===== src/rtl/mac_feeder.sv =====
// rtl/mac_feeder.sv - column query/instruction feeder for the mac_col chain
//
// Reads key_beats key rows and then num_q query rows from a synchronous
// single-port SRAM. It drives them into column 0 as a load burst (o_inst=01),
// then one bubble, then an execute stream (o_inst=10). After the last query
// issue it waits drain_cycles cycles and pulses done.
//
// Ports
//   clk, reset      clock (rising edge), synchronous active-low reset
//   start           run request, sampled only while idle
//   num_q           query rows for the run, latched with start
//   key_base        first key row address, latched with start
//   q_base          first query row address, latched with start
//   stall           downstream almost-full; holds back execute reads only
//   mem_cen         SRAM read enable, active-low
//   mem_addr        SRAM address
//   mem_rdata       SRAM read data, one cycle after the sampled read
//   q_out           row presented to column 0
//   o_inst          [1] execute, [0] load, 00 = bubble
//   busy            run in progress
//   done            one-cycle end-of-run pulse
module mac_feeder #(
  parameter int bw           = 8,
  parameter int pr           = 8,
  parameter int addr_w       = 4,
  parameter int key_beats    = 10,
  parameter int drain_cycles = 10
) (
  input  logic                 clk,
  input  logic                 reset,
  input  logic                 start,
  input  logic [addr_w-1:0]    num_q,
  input  logic [addr_w-1:0]    key_base,
  input  logic [addr_w-1:0]    q_base,
  input  logic                 stall,
  output logic                 mem_cen,
  output logic [addr_w-1:0]    mem_addr,
  input  logic [pr*bw-1:0]     mem_rdata,
  output logic [pr*bw-1:0]     q_out,
  output logic [1:0]           o_inst,
  output logic                 busy,
  output logic                 done
);

  localparam int CNT_W = 16;

  localparam logic [2:0] S_IDLE  = 3'd0;
  localparam logic [2:0] S_LOAD  = 3'd1;
  localparam logic [2:0] S_GAP   = 3'd2;
  localparam logic [2:0] S_EXEC  = 3'd3;
  localparam logic [2:0] S_DRAIN = 3'd4;
  localparam logic [2:0] S_DONE  = 3'd5;

  localparam logic [CNT_W-1:0] KB_LAST = CNT_W'(key_beats - 1);
  localparam logic [CNT_W-1:0] DR_LAST = CNT_W'(drain_cycles - 1);
  localparam logic [CNT_W-1:0] ONE     = CNT_W'(1);

  localparam logic [1:0] TAG_NONE = 2'b00;
  localparam logic [1:0] TAG_LOAD = 2'b01;
  localparam logic [1:0] TAG_EXEC = 2'b10;

  logic [2:0]        state_q, state_d;
  logic [CNT_W-1:0]  cnt_q, cnt_d;
  logic [addr_w-1:0] num_q_q, num_q_d;
  logic [addr_w-1:0] key_base_q, key_base_d;
  logic [addr_w-1:0] q_base_q, q_base_d;
  logic              mem_cen_q, mem_cen_d;
  logic [addr_w-1:0] mem_addr_q, mem_addr_d;
  logic [1:0]        rd_tag_q, rd_tag_d;
  logic [1:0]        dat_tag_q;
  logic [pr*bw-1:0]  q_out_q;
  logic [1:0]        o_inst_q;
  logic              busy_q, busy_d;
  logic              done_q, done_d;

  logic [CNT_W-1:0]  num_q_ext;
  assign num_q_ext = {{(CNT_W-addr_w){1'b0}}, num_q_q};

  always_comb begin
    state_d    = state_q;
    cnt_d      = cnt_q;
    num_q_d    = num_q_q;
    key_base_d = key_base_q;
    q_base_d   = q_base_q;
    mem_cen_d  = 1'b1;
    mem_addr_d = mem_addr_q;
    rd_tag_d   = TAG_NONE;
    busy_d     = busy_q;
    done_d     = 1'b0;

    case (state_q)
      S_IDLE: begin
        if (start) begin
          num_q_d    = num_q;
          key_base_d = key_base;
          q_base_d   = q_base;
          cnt_d      = '0;
          busy_d     = 1'b1;
          state_d    = S_LOAD;
        end
      end
      S_LOAD: begin
        // stall is deliberately ignored: columns latch keys on a fixed beat count
        mem_cen_d  = 1'b0;
        mem_addr_d = key_base_q + cnt_q[addr_w-1:0];
        rd_tag_d   = TAG_LOAD;
        if (cnt_q == KB_LAST) begin
          cnt_d   = '0;
          state_d = S_GAP;
        end else begin
          cnt_d = cnt_q + ONE;
        end
      end
      S_GAP: begin
        cnt_d   = '0;
        state_d = (num_q_q == '0) ? S_DRAIN : S_EXEC;
      end
      S_EXEC: begin
        if (!stall) begin
          mem_cen_d  = 1'b0;
          mem_addr_d = q_base_q + cnt_q[addr_w-1:0];
          rd_tag_d   = TAG_EXEC;
          if (cnt_q + ONE == num_q_ext) begin
            cnt_d   = '0;
            state_d = S_DRAIN;
          end else begin
            cnt_d = cnt_q + ONE;
          end
        end
      end
      S_DRAIN: begin
        if (cnt_q == DR_LAST) begin
          cnt_d   = '0;
          done_d  = 1'b1;
          state_d = S_DONE;
        end else begin
          cnt_d = cnt_q + ONE;
        end
      end
      S_DONE: begin
        busy_d  = 1'b0;
        state_d = S_IDLE;
      end
      default: begin
        busy_d  = 1'b0;
        state_d = S_IDLE;
      end
    endcase
  end

  always_ff @(posedge clk) begin
    if (!reset) begin
      state_q    <= S_IDLE;
      cnt_q      <= '0;
      num_q_q    <= '0;
      key_base_q <= '0;
      q_base_q   <= '0;
      mem_cen_q  <= 1'b1;
      mem_addr_q <= '0;
      rd_tag_q   <= TAG_NONE;
      dat_tag_q  <= TAG_NONE;
      q_out_q    <= '0;
      o_inst_q   <= TAG_NONE;
      busy_q     <= 1'b0;
      done_q     <= 1'b0;
    end else begin
      state_q    <= state_d;
      cnt_q      <= cnt_d;
      num_q_q    <= num_q_d;
      key_base_q <= key_base_d;
      q_base_q   <= q_base_d;
      mem_cen_q  <= mem_cen_d;
      mem_addr_q <= mem_addr_d;
      busy_q     <= busy_d;
      done_q     <= done_d;
      // Tag travels with the read: rd_tag with the request, dat_tag while the
      // SRAM data is valid, o_inst alongside the captured row.
      rd_tag_q   <= rd_tag_d;
      dat_tag_q  <= rd_tag_q;
      o_inst_q   <= dat_tag_q;
      // Bubbles keep the previous row so the bus does not toggle needlessly.
      if (dat_tag_q != TAG_NONE) begin
        q_out_q <= mem_rdata;
      end
    end
  end

  assign mem_cen  = mem_cen_q;
  assign mem_addr = mem_addr_q;
  assign q_out    = q_out_q;
  assign o_inst   = o_inst_q;
  assign busy     = busy_q;
  assign done     = done_q;

endmodule


===== config.mk =====
export PLATFORM = asap7
export DESIGN_NAME = mac_feeder
export DESIGN_NICKNAME = d
export VERILOG_FILES = /design/src/rtl/mac_feeder.sv
export SDC_FILE = /design/constraint.sdc
export NUM_CORES = 1
export LEC_CHECK = 0
export BUFFER_PORTS_ARGS = -buffer_cell BUFx2_ASAP7_75t_R
export CORE_MARGIN = 0.5
export CORE_UTILIZATION = 49
export CORNER = TC
export DETAILED_ROUTE_END_ITERATION = 8
export PLACE_DENSITY = 0.91
export SYNTH_ARGS = -nofsm -noshare
export SYNTH_HDL_FRONTEND = slang
export SYNTH_SLANG_ARGS = --single-unit

===== constraint.sdc =====
# times in ps, capacitances in fF
create_clock -name clk -period 380 [get_ports clk]
set_input_delay 76 -clock clk [delete_from_list [all_inputs] [get_ports clk]]
set_output_delay 76 -clock clk [all_outputs]
set_load 5 [all_outputs]

# After elaboration in Yosys (flattened, before gate mapping)
# Cells that the tools add are included.
# Widths: inputs -> output; s select.
# totals
latch_bits,0
mem_bits_ro,0
n_memories,0
mem_bits_rw,0
reg_bits,108
# op_classes
n_eq_ne,11
n_shift,0
mul,0
order_cmp,0
add_sub_neg,3
bitwise_logic,1
muxes,21
reduce_logical,13
div_mod_pow,0
# ops
operator,count
$mux 16,4
$pmux 16 s4,1
$mux 3,6
$add 16x1->16 const B,1
$eq 16x4->1,1
$eq 16x4->1 const B,1
$pmux 3 s5,1
$ne 2x2->1 const B,5
$add 4x4->4,2
$pmux 4 s2,1
$reduce_and 2->1,4
$eq 3x2->1 const B,2
$reduce_and 5->1,1
$logic_not 4->1,1
$mux 4,1
$pmux 1 s2,2
$pmux 2 s2,1
$reduce_bool 2->1,2
$reduce_bool 4->1,1
$reduce_or 4->1,1
$eq 3x1->1 const B,1
$eq 3x3->1 const B,1
$logic_not 3->1,1
$mux 1,3
other kinds (4),4

# Depth between registers and ports, before layout
# logic_depth
depth_word,5
depth_mapped,13

# Worst setup path before layout
# OpenSTA, ideal clock, no wires.
# synth_timing
path_kind,register to register
from,register cnt_q[1]
to,register cnt_q[11]
stages_incl_launch_ff,10
arrival_time_ps,407.9
n_path_buf,2
slack_ps,-34.3
cell_sequence,DFFHQNx1 -> BUFx3 -> OR3x1 -> BUFx2 -> OR4x1 -> OA22x2 -> OR5x1 -> OR5x1 -> OA211x2 -> AO32x1
# synth_between
elab_chain_cells,5
# synth_lines
element,line_no,source
"start, declared",63,"logic [CNT_W-1:0] cnt_q, cnt_d;"
"start signal, assigned",168,cnt_q <= cnt_d;
$add 16x1->16,n/a,
$eq 16x4->1,123,if (cnt_q + ONE == num_q_ext) begin
$mux 16,123,
$mux 16,119,if (!stall) begin
$pmux 16 s4 *,91,case (state_q)
# Mark *: on every way between the ends. The rest lies on a longest branch, timed or not. The select of a mux whose other input is x is not followed.
# A chain may end at the register's enable or synchronous reset.

# Worst setup path in the final report
# layout_timing
from,register cnt_q[5]
to,register cnt_q[2]
# layout_between
elab_chain_cells,5
# layout_lines
element,line_no
$add 16x1->16,123
$eq 16x4->1,123
$mux 16,123
$mux 16,119
$pmux 16 s4 *,91
# Marks and branches as above.

==> impl_metrics.tcl <==
set metrics [dict create \
    setup_violations 1 \
    place.gp.congestion 0.5703 \
    final_hold_viol_count 0 \
    min_path_type "primary input to register" \
    sw_frac_of_total 0.3709 \
    cts.reportedPaths.clkPinSlew_ps 34 \
    critPathRequiredTime_ps 447 \
    ys_seq_area_frac 0.4284 \
    max_freq_mhz 2631 \
    drc 0 \
    slew_violations 0 \
    dpl_cell_area_um2 87.14 \
    outcome "finished with violations" \
    clock_sinks 108 \
    crit_arrival_ps 447 \
    cts-root-buf "BUFx4" \
    std_cell_rows 45 \
    p_seq_frac 0.421 \
    via_count 5608 \
    skew_ps 5.542 \
    syn-cell-area_um2 73.51 \
    grt_max_degree 47 \
    postSynthCellCount 575 \
    synthToLayoutAreaGrowth_pct 22.00 \
    grt_pass1_vias 5241 \
    core_um2 148.3 \
    dp_hpwl_um 1050 \
    ys_seq_elements 108 \
    crit_family "simple AND/OR/NAND/NOR gates" \
    whs_path_depth 3 \
    dp_cells 809 \
    m3_length_um 664 \
    ir_drop_v 0.004065 \
    grt_pass1_wl_um 2288 \
    fin_area_um2 89.68 \
    p_comb_frac 0.413 \
    routed_wl_um 1413 \
    p_per_area_mw_per_mm2 12900 \
    timing.critical_path.buf_inv 0 \
    dr_wl_m4_um 151 \
    async_reset_ff_frac 0 \
    synth.avg_cell_area_um2 0.1278 \
    ys_warn_count 1 \
    critical_path.max_stage_delay_ps 59 \
    top_layer "M5" \
    tns_ps -0.07511 \
    drt-pass1-iter-count 3 \
    h-tree-depth 3 \
    power.leakage_nw 86.77 \
    reg2reg_depth 7 \
    port_buffers 152 \
    crit_cells 7 \
    drt_first_iter_violations 168 \
    syn_nets 657 \
    yosysTopAreaCell "DFFHQNx1" \
    fin_crit_sh 1.000 \
    finalPower_mw 1.157 \
    p_sw_mw 0.4292 \
    crit_path_cell_trace "OR4x2 > OR4x1 > OA22x2 > OR5x1 > OR5x1 > OA211x2 > AO32x1" \
    path_class "register to register" \
    cp_slowest_cell "DFFHQNx1" \
    nNetsFinal 817 \
    worst_pin_slew_ps 187.9 \
    rsz0062_at_grt "true" \
    viasPerCell 6.757 \
    cp-end-kind "register" \
    grt.overflow.total 0 \
    final_layout_size_suffix_gt1_frac 0.4581 \
    crit_top_cell "OR5x1" \
    wl_per_cell_um 1.702 \
    io_pins 153 \
    p_int_mw 0.7280 \
    crit_fanout 7 \
    yosysUniqueCellTypes 31 \
    drtAntennaViolNets 0 \
    violations "negative setup slack" \
    die_h_um 13.25 \
    synth_top_cell_area_share 0.4284 \
    cts_tree "built" \
    fin_cells 830 \
    track_usage 0.09813 \
    worstSetupStartpointType "register" \
    start_util 0.4958 \
    slew_headroom 0.4129 \
    maxCapViolCount 0 \
    die_w_um 13.25 \
    cts_buffer_depth 2 \
    cts-hold-fix-buffers 0 \
    diodes 0 \
    m2Wirelength_um 528 \
    dieArea_um2 175.5 \
    p_clk_frac 0.166 \
    cts_buffers 9 \
    fin_crit_ps 380.1 \
    dp_worst_setup_slack_ps -5.272 \
    synthTopCellsByArea "DFFHQNx1, OA211x2, NAND2x1, INVx1, BUFx2" \
    fin_ws_ps -0.07511 \
    clk_latency_ps 68 \
    ys.flop_type "DFFHQNx1" \
]
-- placed cells by master, fill, tap and decap left out, drive strengths merged, types with 2 or more instances in the layout --
master    n
XOR2      4
AOI22     3
NOR2     14
OA211    81
NAND2    87
DFFHQN  108
AND2     20
OR4      11
AND4     11
FA        2
XNOR2     8
OR2       6
OR3      11
AOI21     6
BUF     201
AOI211    3
AND3     12
OA21      9
AO32     11
OR5       4
NOR3      4
AND5      5
INV      99
AO21     14
-- power groups by stage --
stage	clock [mW]	sequential (mW)	combinational, mW
after global routing	0.204	0.491	0.497
after detailed placement	0	0.504	0.474
after CTS	0.195	0.488	0.476
after global placement	0	0.503	0.469
final	0.192	0.487	0.478
after floorplan	0	0.496	0.385
-- final cells by class --
cell class	count	area [um^2]
fill	753	58.60
sequential	108	31.49
timing repair buffer	190	14.58
clock buffer	11	1.239
inverter	95	4.199
tap	90	2.624
multi-input combinational	331	34.72
clock inverter	5	0.8311
-- Yosys cell counts, types with 6 or more instances --
cell      instances
OR4x1            11
OR2x2             6
AOI21x1           6
BUFx2            36
AO32x1           11
NAND2x1          87
AND2x2           20
AND4x1           11
INVx1            95
XNOR2x2           8
OA211x2          81
AND3x1           12
AO21x1           14
NOR2x1           14
OR3x1            11
DFFHQNx1        108
OA21x2            9
-- routing by layer --
metal,GRT usage,up-vias
M1,-,2252
M2,0.2306,2870
M3,0.1867,389
M4,0.02413,97
M5,0.03929,0
M6,0,0
M7,0,-
-- path summary, 6_finish.rpt --
path                                from                 endpoint  slack [ps]
setup / recovery   cnt_q[5]$_SDFFE_PN0P_    cnt_q[2]$_SDFFE_PN0P_       -0.08
hold / removal                     stall   rd_tag_q[1]$_SDFF_PN0_          28
setup reg to reg   cnt_q[5]$_SDFFE_PN0P_    cnt_q[2]$_SDFFE_PN0P_       -0.08
hold reg to reg   rd_tag_q[1]$_SDFF_PN0_  dat_tag_q[1]$_SDFF_PN0_          46
-- state kept, by name, indices dropped and copies added (netlist names), 3 cells and up --
signal	cells
cnt_q	16
key_base_q	4
mem_addr	4
num_q_q	4
q_base_q	4
q_out	64
state_q	3
-- through the flow --
step,hold slack [ps],util
finish,27.67,0.6048
global route,22.77,0.6048
CTS,25.28,0.6030
detailed placement,49.16,0.5877
global placement,49.01,0.5877
floorplan,48.86,-
-- worst reg2reg max path, stage by stage, from the launching register on --
cell,delay (ps)
DFFHQNx1,59
OR4x2,58
OR4x1,43
OA22x2,30
OR5x1,48
OR5x1,59
OA211x2,46
AO32x1,37
-- cells by family (layout without fill, tap and decap cells) --
| family | Yosys count | in the layout | share of synthesized area |
|---|---|---|---|
| buffers and inverters | 136 | 301 | 0.09976 |
| DFF | 108 | 108 | 0.4284 |
| xor gates and xnor gates | 12 | 12 | 0.02618 |
| and+or+nand+nor | 186 | 186 | 0.2342 |
| adders and majority gates | 2 | 2 | 0.005553 |
| AOI/OAI and AO/OA | 131 | 131 | 0.2059 |
-- repair_timing --
action	CTS	global route
setup endpoints to repair	6	7
setup buffers	2	3
hold endpoints to repair	0	0
resized for setup	1	1
pin swaps	1	9
Note: power is estimated with default switching activity, not from simulation.
